[config.mk]
export PLATFORM = ihp-sg13g2
export DESIGN_NAME = uart_rx_fifo
export DESIGN_NICKNAME = d
export VERILOG_FILES = /design/src/rtl/uart_pkg.sv /design/src/rtl/uart_fifo_mem.sv /design/src/rtl/uart_rx_fifo.sv
export SDC_FILE = /design/constraint.sdc
export NUM_CORES = 1
export LEC_CHECK = 0
export BUFFER_PORTS_ARGS = -buffer_cell sg13g2_buf_4
export CORE_MARGIN = 20
export CORE_UTILIZATION = 30
export CTS_BUF_LIST = sg13g2_buf_8 sg13g2_buf_16
export DETAILED_ROUTE_END_ITERATION = 8
export PLACE_DENSITY = 0.51
export SLEW_MARGIN = 20
export SYNTH_ARGS = -nofsm -noshare
export SYNTH_HDL_FRONTEND = slang
export SYNTH_SLANG_ARGS = --single-unit
[constraint.sdc]
create_clock -name clk -period 1.4 [get_ports clk]
set_clock_uncertainty 0.05 [all_clocks]
set_input_delay 0.07 -clock clk [delete_from_list [all_inputs] [get_ports clk]]
set_output_delay 0.07 -clock clk [all_outputs]
set_load 0.02 [all_outputs]
[src/rtl/uart_pkg.sv]
// Shared UART constants and the FIFO entry type.
// UART_RX_FIFO_BREAK_EN adds a break flag to every stored entry.
package uart_pkg;

  localparam int UART_DATA_BITS  = 8;
  localparam int FIFO_DEPTH_LOG2 = 4;

`ifdef UART_RX_FIFO_BREAK_EN
  localparam int BREAK_BITS = 1;
  typedef struct packed {
    logic                      brk;
    logic [UART_DATA_BITS-1:0] data;
  } uart_entry_t;
`else
  localparam int BREAK_BITS = 0;
  typedef struct packed {
    logic [UART_DATA_BITS-1:0] data;
  } uart_entry_t;
`endif

endpackage

[src/rtl/uart_fifo_mem.sv]
// Register-array dual-port memory with a synchronous write port and an asynchronous read port.
// Generic in width and depth, so it can also back a transmit FIFO.
module uart_fifo_mem #(
  parameter int ADDR_BITS = 4,
  parameter int WIDTH     = 8
) (
  input  logic                 clk,
  input  logic                 we,
  input  logic [ADDR_BITS-1:0] waddr,
  input  logic [WIDTH-1:0]     wdata,
  input  logic [ADDR_BITS-1:0] raddr,
  output logic [WIDTH-1:0]     rdata
);

  logic [WIDTH-1:0] mem [2**ADDR_BITS];

  always_ff @(posedge clk) begin
    if (we) mem[waddr] <= wdata;
  end

  assign rdata = mem[raddr];

endmodule

[src/rtl/uart_rx_fifo.sv]
// Receive FIFO behind the UART receiver: first-word-fall-through read port, fill level,
// sticky overrun and level-threshold irq. Build option: UART_RX_FIFO_BREAK_EN.
module uart_rx_fifo
  import uart_pkg::*;
#(
  parameter int DEPTH_LOG2 = FIFO_DEPTH_LOG2,
  parameter int DATA_BITS  = UART_DATA_BITS
) (
  input  logic                  clk,
  input  logic                  resetn,
  input  logic                  rx_valid,
  input  logic [DATA_BITS-1:0]  rx_data,
  input  logic                  rx_break,
  input  logic                  rd_ready,
  output logic                  rd_valid,
  output logic [DATA_BITS-1:0]  rd_data,
  output logic                  rd_break,
  input  logic                  flush,
  input  logic                  clr_overrun,
  output logic                  overrun,
  output logic [DEPTH_LOG2:0]   level,
  input  logic [DEPTH_LOG2:0]   thr,
  output logic                  irq
);

  localparam int WORD_BITS = DATA_BITS + BREAK_BITS;
  localparam logic [DEPTH_LOG2:0] DEPTH = {1'b1, {DEPTH_LOG2{1'b0}}};

  logic [DEPTH_LOG2-1:0] wr_ptr, rd_ptr;
  logic [WORD_BITS-1:0]  wr_word, rd_word;
  logic                  full, push, pop, drop;

  assign full     = (level == DEPTH);
  assign rd_valid = (level != '0);
  assign pop      = rd_valid & rd_ready;
  // A full FIFO still accepts a character when the head is popped in the same cycle.
  assign push     = rx_valid & (~full | pop) & ~flush;
  assign drop     = rx_valid & full & ~pop & ~flush;

  always_ff @(posedge clk) begin
    if (!resetn) begin
      wr_ptr  <= '0;
      rd_ptr  <= '0;
      level   <= '0;
      overrun <= 1'b0;
    end else begin
      if (flush) begin
        wr_ptr <= '0;
        rd_ptr <= '0;
        level  <= '0;
      end else begin
        if (push) wr_ptr <= wr_ptr + 1'b1;
        if (pop)  rd_ptr <= rd_ptr + 1'b1;
        case ({push, pop})
          2'b10:   level <= level + 1'b1;
          2'b01:   level <= level - 1'b1;
          default: level <= level;
        endcase
      end
      if (drop)             overrun <= 1'b1;
      else if (clr_overrun) overrun <= 1'b0;
    end
  end

`ifdef UART_RX_FIFO_BREAK_EN
  assign wr_word  = {rx_break, rx_data};
  assign rd_data  = rd_word[DATA_BITS-1:0];
  assign rd_break = rd_word[DATA_BITS];
`else
  // Without a break bit in storage a break becomes an ordinary all-zero character.
  assign wr_word  = rx_break ? '0 : rx_data;
  assign rd_data  = rd_word;
  assign rd_break = 1'b0;
`endif

  uart_fifo_mem #(
    .ADDR_BITS(DEPTH_LOG2),
    .WIDTH    (WORD_BITS)
  ) u_mem (
    .clk  (clk),
    .we   (push),
    .waddr(wr_ptr),
    .wdata(wr_word),
    .raddr(rd_ptr),
    .rdata(rd_word)
  );

  assign irq = (level >= thr) && (thr != '0);

endmodule

==> out/results.ini, run 1 <==
[setup_path]
reg2reg_slack_ns = 0.11
critPathArrivalTime_ns = 1.31
cp_common_cell = mux4_1
r2r_cells = 6
required_ns = 1.28
slowest_delay_ns = 0.24
critical_path_class = flop to output port
crit_chain = buf_8, buf_1, mux4_1, mux4_1, buf_4
rr_endpoint = u_mem.mem[14][0]$_DFFE_PP_
cp-end-kind = output port
crit_path_start_kind = flop
crit_slowest_cell = mux4_1
rr_startpoint = level[4]$_SDFFE_PP0P_
path_max_fanout = 7

[timing]
slew_headroom = 0.842
drv_fanout = 1
worst_pin_slew_ns = 0.396
fmax_mhz = 699
hold_viol_final = 0
min_period_ns = 1.43
hold_slack_ns = 0.0154
rsz0062_at_grt = true
setup_ws_ns = -0.0302
drv_slew = 0
setup_viol = 6
post-route-period-util = 1.02

[power_and_ir_drop]
finalPower_mw = 11.1
power_density_nw_per_um2 = 685
p_leak_nw = 1680
worst_ir_drop_vdd_v = 0.00622

[worst_hold_path]
hp-start = rx_break
hold-path-endpoint = u_mem.mem[15][5]$_DFFE_PP_
whs_path_depth = 3
hold_path.class = input pin to flop

[global_routing]
grt.total_usage = 0.0515
grt_max_degree = 17
grt_remaining_overflow = 0
antenna_found_initial = 0
first_global_vias = 4654
grt_pass1_wl_mm = 34.9

[final_layout]
finalNonFillerCells = 760
antenna_cells = 0
nNetsFinal = 768
syn_to_final_growth_pct = 26.9
utilization = 0.393
drive_gt1_frac = 0.164

[floorplanning]
fp.dieW_um = 247
die_area_um2 = 60900
ios = 37
coreArea_um2 = 41400
nWellTaps = 0
start_util = 0.310
fp.dieH_um = 247
row_count = 53

[flow_run]
cap_viol_max_count = 0

[synth]
synth_area_um2 = 12800
synth_mux_area_frac = 0.301
synthXorXnorAreaFrac = 0.0113
synth_cells = 486
synth_cell_types = 34
synth.most_common_cell = dfrbpq_1
synth_comb_area_leader = multiplexers
yosys_warnings = 1
ys.flop_type = dfrbpq_1
synth_seq_cells = 146
ys_top_cells_by_area = dfrbpq_1, mux2_1, mux4_1
yosys-top-cells-count = dfrbpq_1, mux2_1, mux4_1
synthDominantCellAreaShare = 0.558
synth_top_area_cell = dfrbpq_1
synth-compound-area-share = 0.0156
synthSimpleGateAreaFrac = 0.0560
syn_avg_cell_area_um2 = 26.4
seq_area_frac_synth = 0.558

[route]
drt-total-wl_mm = 23.3
via_per_inst = 5.63
routedWlPerCell_um = 30.7
final_antenna_net_count = 0
vias = 4279
drt_pass1_iterations = 4
drc = 0
drt_iter0_drc = 187

[placement]
pre_cts_slack_ns = 0.0341
gp_congestion = 0.490
dp_cells = 679
hpwl_mm = 16.7
io_buffer_count = 35

[outcome]
status = finished with violations
violations = fanout limit, setup timing

[clock_network]
ctsRootBufferMaster = buf_8
cts_tree = built
cts_max_path_buffers = 3
path_clk_slew_ns = 0.03
clk_latency_ns = 0.37
numCtsBuffers = 49
cts_num_sinks = 146
cts_max_level = 5

-- cell type report --
| type | count | area (um2) |
|---|---|---|
| clock buffer | 49 | 1500 |
| clock inverter | 14 | 76.2 |
| fill | 2481 | 25100 |
| inverter | 7 | 38.1 |
| multi-input combinational | 278 | 4930 |
| sequential | 146 | 7160 |
| tie | 147 | 1070 |
| timing repair buffer | 119 | 1500 |
-- layout by cell type, fill, tap and decap left out, types with 3 or more instances in the layout --
cell type and count:
a21oi_1 6, a221oi_1 4, and2_2 3, buf_1 42
buf_16 17, buf_2 10, buf_4 47, buf_8 42
dfrbpq_1 143, dfrbpq_2 3, dlygate4sd3_1 10, inv_1 21
mux2_1 129, mux4_1 40, nand2_1 14, nand2b_1 7
nand3_1 7, nor2_1 21, nor2b_1 16, o21ai_1 4
tiehi 146, xnor2_1 3, xor2_1 7
-- through the flow --
stage | setup TNS (ns) | cell area, um2
2_1_floorplan | 0 | 13900
3_3_place_gp | 0 | 14300
3_5_place_dp | 0 | 14300
4_1_cts | -0.443 | 16200
5_1_grt | -0.794 | 16300
6_report | -0.0892 | 16300
-- cells by family (layout without fill, tap and decap cells) --
family | after synthesis | count (layout)
xor+xnor | 10 | 10
flops | 146 | 146
simple gates | 81 | 81
compound gates | 18 | 18
mux | 169 | 169
other cells | 2 | 147
buf+inv | 60 | 189
-- repair_timing --
| item | in CTS | in global routing |
|---|---|---|
| gates resized for setup | 19 | 10 |
| hold endpoints to repair | 25 | 0 |
| hold buffers | 10 | 0 |
| setup endpoints to repair | 9 | 65 |
| pin swaps | 1 | 5 |
| cloned | 0 | 0 |
| setup buffers | 2 | 6 |
-- state kept, by name, indices dropped and copies added (netlist names), named ones only --
| name | count |
|---|---|
| wr_ptr | 4 |
| u_mem.mem | 128 |
| level | 5 |
| rd_ptr | 4 |
| overrun | 1 |
-- report_power, final --
group	switching, mW	internal [mW]
Clock	1.49	3.41
Sequential	0.0284	5.76
Combinational	0.214	0.229
-- per-layer routing --
metal / wire length [um] / vias to the layer above / GRT usage
Metal5: 0 / - / 0
Metal4: 482 / 0 / 0.000713
Metal3: 10700 / 49 / 0.0870
Metal2: 12100 / 1927 / 0.122
Metal1: - / 2303 / -
-- worst max-delay path: cells and delay by family, from the launching register on --
kind,cells,cell delay [ns]
mux,2,0.47
buf+inv,3,0.29
flops,1,0.18
-- how the worst max path moves through the flow --
stage	from	endpoint	slack [ns]	cells past startpoint
floorplan	level[0]$_SDFFE_PP0P_	u_mem.mem[11][0]$_DFFE_PP_	0.08	7
global placement	flush	u_mem.mem[11][2]$_DFFE_PP_	0.07	6
detailed placement	level[1]$_SDFFE_PP0P_	u_mem.mem[5][2]$_DFFE_PP_	0.03	6
CTS	flop	rd_data[7]	-0.08	5
global route	flop	rd_data[7]	-0.13	5
finish	flop	rd_data[7]	-0.03	5
(Power assumes the default switching activity.)
==> run 2: changes to the inputs <==
BUFFER_PORTS_ARGS = -buffer_cell sg13g2_buf_2   (was -buffer_cell sg13g2_buf_4)
clock period = 1.5 ns   (was 1.4 ns; I/O delays follow)
==> out/results.ini, run 2 (same netlist as run 1, synthesis figures left out) <==
[outcome]
status = finished with violations
violations = fanout limit

[placement]
gp_congestion = 0.493  ; +0.63%
pre_cts_slack_ns = 0.0933  ; +0.0593 ns
hpwl_mm = 16.6  ; -0.70%
placed_area_um2 = 14100  ; -1.7%
io_buffer_count = 35  ; unchanged

[clock_network]
numCtsBuffers = 49  ; unchanged
cts_max_path_buffers = 3  ; unchanged
path_clk_slew_ns = 0.03  ; about the same
cts_tree = built
ctsRootBufferMaster = buf_8
cts_max_level = 5  ; unchanged
clk_latency_ns = 0.37  ; about the same
cts_num_sinks = 146  ; unchanged

[power_and_ir_drop]
p_leak_nw = 1700  ; +1.1%
worst_ir_drop_vdd_v = 0.00515  ; -17%
finalPower_mw = 10.4  ; -6.9%
power_density_nw_per_um2 = 650  ; -5.1%

[final_layout]
utilization = 0.386  ; -0.00755
mostFrequentLayoutCells = tiehi, dfrbpq_1, mux2_1, buf_2, buf_8
syn_to_final_growth_pct = 24.5
largest_register_ffs = 128  ; unchanged
reg_top3 = u_mem.mem x128, level x5
drive_gt1_frac = 0.165  ; +0.000406
regMostFlops = u_mem.mem
antenna_cells = 0  ; unchanged
stdcell_area_um2 = 16000  ; -1.9%
mostFrequentLayoutCell = tiehi
fillCellCount = 2464  ; -0.69%
nNetsFinal = 754  ; -1.8%

[floorplanning]
coreArea_um2 = 41400  ; unchanged
fp.dieW_um = 247  ; unchanged
die_area_um2 = 60900  ; unchanged
ios = 37  ; unchanged
start_util = 0.310  ; unchanged
fp.dieH_um = 247  ; unchanged
row_count = 53  ; unchanged
nWellTaps = 0  ; unchanged

[route]
via_per_inst = 5.71  ; +1.4%
final_antenna_net_count = 0  ; unchanged
drt-total-wl_mm = 23.3  ; -0.12%
drt_pass1_iterations = 4  ; unchanged
routedWlPerCell_um = 31.2  ; +1.8%
drt_iter0_drc = 148  ; -21%
vias = 4261  ; -0.42%
drc = 0  ; unchanged

[global_routing]
first_global_vias = 4787  ; +2.9%
antenna_found_initial = 0  ; unchanged
grt_pass1_wl_mm = 35.6  ; +2.2%
grt_max_degree = 17  ; unchanged
grt_remaining_overflow = 0  ; unchanged
grt.total_usage = 0.0523  ; +0.000832

[setup_path]
crit_path_start_kind = flop
crit_slowest_cell = mux4_1
critical_path_class = flop to output port
cp_top_family = multiplexers
critPathArrivalTime_ns = 1.35  ; +0.04 ns
cp-end-kind = output port
crit_chain = buf_8, buf_8, mux4_1, mux4_1, buf_2
slowest_delay_ns = 0.25  ; about the same
path_max_fanout = 8  ; +1
required_ns = 1.37  ; +0.09 ns
cp_num_buf_inv = 3  ; unchanged

[timing]
min_period_ns = 1.48
setup_viol = 0  ; -6
rsz0062_at_grt = true
slew_headroom = 0.838  ; -0.00375
worst_pin_slew_ns = 0.406  ; +0.00941 ns
post-route-period-util = 0.984
setup_tns_ns = 0  ; +0.0892 ns
drv_fanout = 1  ; unchanged
hold_viol_final = 0  ; unchanged
drv_slew = 0  ; unchanged
fmax_mhz = 677
setup_ws_ns = 0.0237  ; +0.0538 ns

[worst_hold_path]
hold_path.class = input pin to flop

[flow_run]
cap_viol_max_count = 0  ; unchanged

==> run 2: path summary, 6_finish.rpt <==
check,startpoint,endpoint,slack [ns],cells past startpoint
worst max register to register,level[0]$_SDFFE_PP0P_,u_mem.mem[8][3]$_DFFE_PP_,0.11,6
worst min register to register,u_mem.mem[7][4]$_DFFE_PP_,u_mem.mem[7][4]$_DFFE_PP_,0.27,1
worst min-delay path,rx_data[2],u_mem.mem[15][2]$_DFFE_PP_,0.02,3
worst max-delay path,flop,rd_data[3],0.02,5
==> run 2: cell type report <==
| cell class | instances | area, um2 | share of cell area |
|---|---|---|---|
| multi-input cells | 278 | 4940 | 0.309 |
| repair buffers | 105 | 1180 | 0.0738 |
| inverters | 7 | 38.1 | 0.00239 |
| clock buffers | 49 | 1500 | 0.0943 |
| tie cells | 147 | 1070 | 0.0669 |
| clock inverters | 14 | 76.2 | 0.00478 |
| flip-flops and latches | 146 | 7160 | 0.448 |
==> run 2: stage by stage <==
step / std cells / hold WS, ns
final: 746 / 0.0221
after global routing: 746 / 0.0135
after CTS: 745 / 0.00378
after detailed placement: 671 / 0.185
after global placement: 671 / 0.183
after floorplan: 631 / 0.104
==> run 2: worst register-to-register path, delay by kind of cell (launching register included) <==
family,cells,stage delay [ns]
muxes,1,0.16
AOI/OAI and AO/OA,1,0.20
DFF,1,0.18
and+or+nand+nor,3,0.54
buffers and inverters,1,0.15
==> run 2: per-layer routing <==
metal / wire (um) / part of all wire / vias up / global-route usage
Metal2: 12100 / 0.52 / 1941 / 0.124
Metal4: 464 / 0.020 / 0 / 0
Metal1: - / - / 2268 / -
Metal5: 0 / 0 / - / 0
Metal3: 10700 / 0.46 / 52 / 0.0885
==> run 2: power breakdown <==
part / switching [mW] / total [mW] / internal, mW
Combinational: 0.196 / 0.383 / 0.188
Clock: 1.40 / 4.58 / 3.19
Sequential: 0.0273 / 5.40 / 5.37
==> run 2: repair_timing <==
action | CTS | global route
gates resized for setup | 19 | 3
cloned | 0 | 0
pin swaps | 0 | 1
setup endpoints to repair | 8 | 8
hold endpoints to repair | 31 | 0
hold buffers | 11 | 0
setup buffers | 0 | 1
==> run 3: changes to the inputs <==
PLACE_DENSITY = 0.52   (was 0.51)
clock period = 1.2 ns   (was 1.5 ns; I/O delays follow)
==> out/results.ini, run 3 (same netlist as run 1, synthesis figures left out) <==
[global_routing]
grtUsagemetal2 = 0.128  ; +0.00342
grt_max_degree = 17  ; unchanged
metal4_usage = 0.000214  ; +0.000214
use_metal3 = 0.0926  ; +0.00412
top_usage_layer = Metal2
grt.total_usage = 0.0543  ; +0.00196
antenna_found_initial = 0  ; unchanged
grt_remaining_overflow = 0  ; unchanged
first_global_vias = 4778  ; -0.19%
grt_pass1_wl_mm = 36.4  ; +2.1%

[final_layout]
largest_register_ffs = 128  ; unchanged
mostFrequentLayoutCells = tiehi, dfrbpq_1, mux2_1, buf_8, buf_2
multi_input_comb_area_um2 = 5000  ; +1.3%
seqCellArea_um2 = 7160  ; +0.10%
nNetsFinal = 786  ; +4.2%
mostFrequentLayoutCell = tiehi
drive_gt1_frac = 0.220  ; +0.0549
stdcell_area_um2 = 16800  ; +5.4%
reg_top3 = u_mem.mem x128, level x5
fillCellCount = 2436  ; -1.1%
regMostFlops = u_mem.mem
utilization = 0.407  ; +0.0207
antenna_cells = 0  ; unchanged
syn_to_final_growth_pct = 31.1

[timing]
hold_slack_ns = 0.0209  ; -0.00123 ns
drv_fanout = 1  ; unchanged
min_period_ns = 1.44
rsz0062_at_grt = true
post-route-period-util = 1.20
setup_viol = 64  ; +64
worst_pin_slew_ns = 0.312  ; -0.0942 ns
fmax_mhz = 692
setup_ws_ns = -0.245  ; -0.268 ns
slew_headroom = 0.876  ; +0.0376
drv_slew = 0  ; unchanged
hold_viol_final = 0  ; unchanged

[route]
drc = 0  ; unchanged
drt-total-wl_mm = 24.4  ; +4.9%
dr_wl_metal3_mm = 11.4  ; +6.0%
vias = 4353  ; +2.2%
routedWlPerCell_um = 31.4  ; +0.63%
route.metal4.wl_um = 226  ; -51%
via_per_inst = 5.60  ; -2.0%
drt_pass1_iterations = 4  ; unchanged
drt_iter0_drc = 208  ; +41%
final_antenna_net_count = 0  ; unchanged
metal2_length_mm = 12.8  ; +6.1%

[setup_path]
critPathArrivalTime_ns = 1.33  ; -0.02 ns
path_max_fanout = 6  ; -2
r2r_cells = 7  ; +1
critical_path_class = flop to output port
required_ns = 1.09  ; -0.28 ns
rr_endpoint = u_mem.mem[0][7]$_DFFE_PP_
rr_startpoint = level[1]$_SDFFE_PP0P_
crit_path_start_kind = flop
cp-end-kind = output port
cp-endpoint = rd_data[7]
reg2reg_slack_ns = -0.03  ; -0.14 ns

[flow_run]
cap_viol_max_count = 0  ; unchanged

[clock_network]
cts_num_sinks = 146  ; unchanged
path_clk_slew_ns = 0.03  ; about the same
cts_max_level = 5  ; unchanged
cts_tree = built
cts_max_path_buffers = 3  ; unchanged
ctsRootBufferMaster = buf_8
numCtsBuffers = 49  ; unchanged
clk_latency_ns = 0.37  ; about the same

[placement]
hpwl_mm = 17.6  ; +6.1%
placed_area_um2 = 14500  ; +3.4%
pre_cts_slack_ns = -0.124  ; -0.217 ns
io_buffer_count = 35  ; unchanged
gp_congestion = 0.499  ; +1.2%

[floorplanning]
nWellTaps = 0  ; unchanged
coreArea_um2 = 41400  ; unchanged
fp.dieW_um = 247  ; unchanged
fp.dieH_um = 247  ; unchanged
start_util = 0.310  ; unchanged
die_area_um2 = 60900  ; unchanged
row_count = 53  ; unchanged
ios = 37  ; unchanged

[power_and_ir_drop]
worst_ir_drop_vdd_v = 0.00467  ; -9.3%
power_density_nw_per_um2 = 774  ; +19%
combPwrFrac = 0.042  ; +0.005
p_int_mw = 11.0  ; +26%
finalPower_mw = 13.0  ; +26%
p_leak_nw = 1660  ; -2.2%
switchingPower_mw = 2.03  ; +25%
pwr-share-seq = 0.519  ; -0.002
clkPwrFrac = 0.439  ; -0.003
netSwitchingFraction = 0.156  ; -0.000284

[outcome]
violations = fanout limit, setup timing
status = finished with violations

[worst_hold_path]
hold_path.class = input pin to flop

-- run 3: changes by cell type in the layout (fill, tap and decap cells not counted), sizes merged --
cell / previous run / this run
buf: 143 / 174
dlygate4sd3: 11 / 12
-- run 3: worst max-delay path, cell delays in order (launching register included) --
cell and delay [ns]:
dfrbpq_2 0.20, buf_16 0.09, buf_16 0.08, mux4_1 0.24, mux4_1 0.24, buf_8 0.11
-- run 3: routing by layer --
metal | part of all wire | up-vias
Metal1 | - | 2338
Metal2 | 0.53 | 1968
Metal3 | 0.47 | 45
Metal4 | 0.0092 | 2
Metal5 | 0 | -
-- run 3: final cells by class --
type / count / share of cell area
clock inverters: 14 / 0.00453
repair buffers: 137 / 0.117
tie cells: 147 / 0.0635
flip-flops and latches: 146 / 0.426
multi-input cells: 278 / 0.298
clock buffers: 49 / 0.0895
inverters: 7 / 0.00227
-- run 3: worst min path at each step --
stage | startpoint | to | slack, ns | cells after the start
finish | rx_data[7] | u_mem.mem[1][7]$_DFFE_PP_ | 0.02 | 3
detailed placement | resetn | overrun$_SDFFE_PN0P_ | 0.18 | 3
global placement | resetn | overrun$_SDFFE_PN0P_ | 0.17 | 3
CTS | rx_data[7] | u_mem.mem[1][7]$_DFFE_PP_ | 0.002 | 3
floorplan | resetn | overrun$_SDFFE_PN0P_ | 0.09 | 2
global route | rx_data[7] | u_mem.mem[7][7]$_DFFE_PP_ | 0.02 | 3
-- run 3: power groups by stage --
stage	registers [mW]	logic [mW]	clock network (mW)
2_1_floorplan	6.80	0.334	0
3_3_place_gp	6.81	0.471	0
3_5_place_dp	6.81	0.478	0
4_1_cts	6.76	0.535	5.77
5_1_grt	6.76	0.595	6.02
6_report	6.76	0.543	5.72
-- run 3: per-stage QoR --
stage / std cells / TNS (ns)
floorplan: 631 / -5.41
global placement: 687 / -4.16
detailed placement: 687 / -6.54
CTS: 773 / -4.68
global route: 778 / -9.55
finish: 778 / -2.62
-- run 3: timing repair --
action | in CTS | in global routing
gates resized for setup | 41 | 12
pin swaps | 11 | 11
endpoints found under the setup margin | 134 | 141
setup buffers | 11 | 6
hold endpoints to repair | 26 | 0
hold buffers | 12 | 0
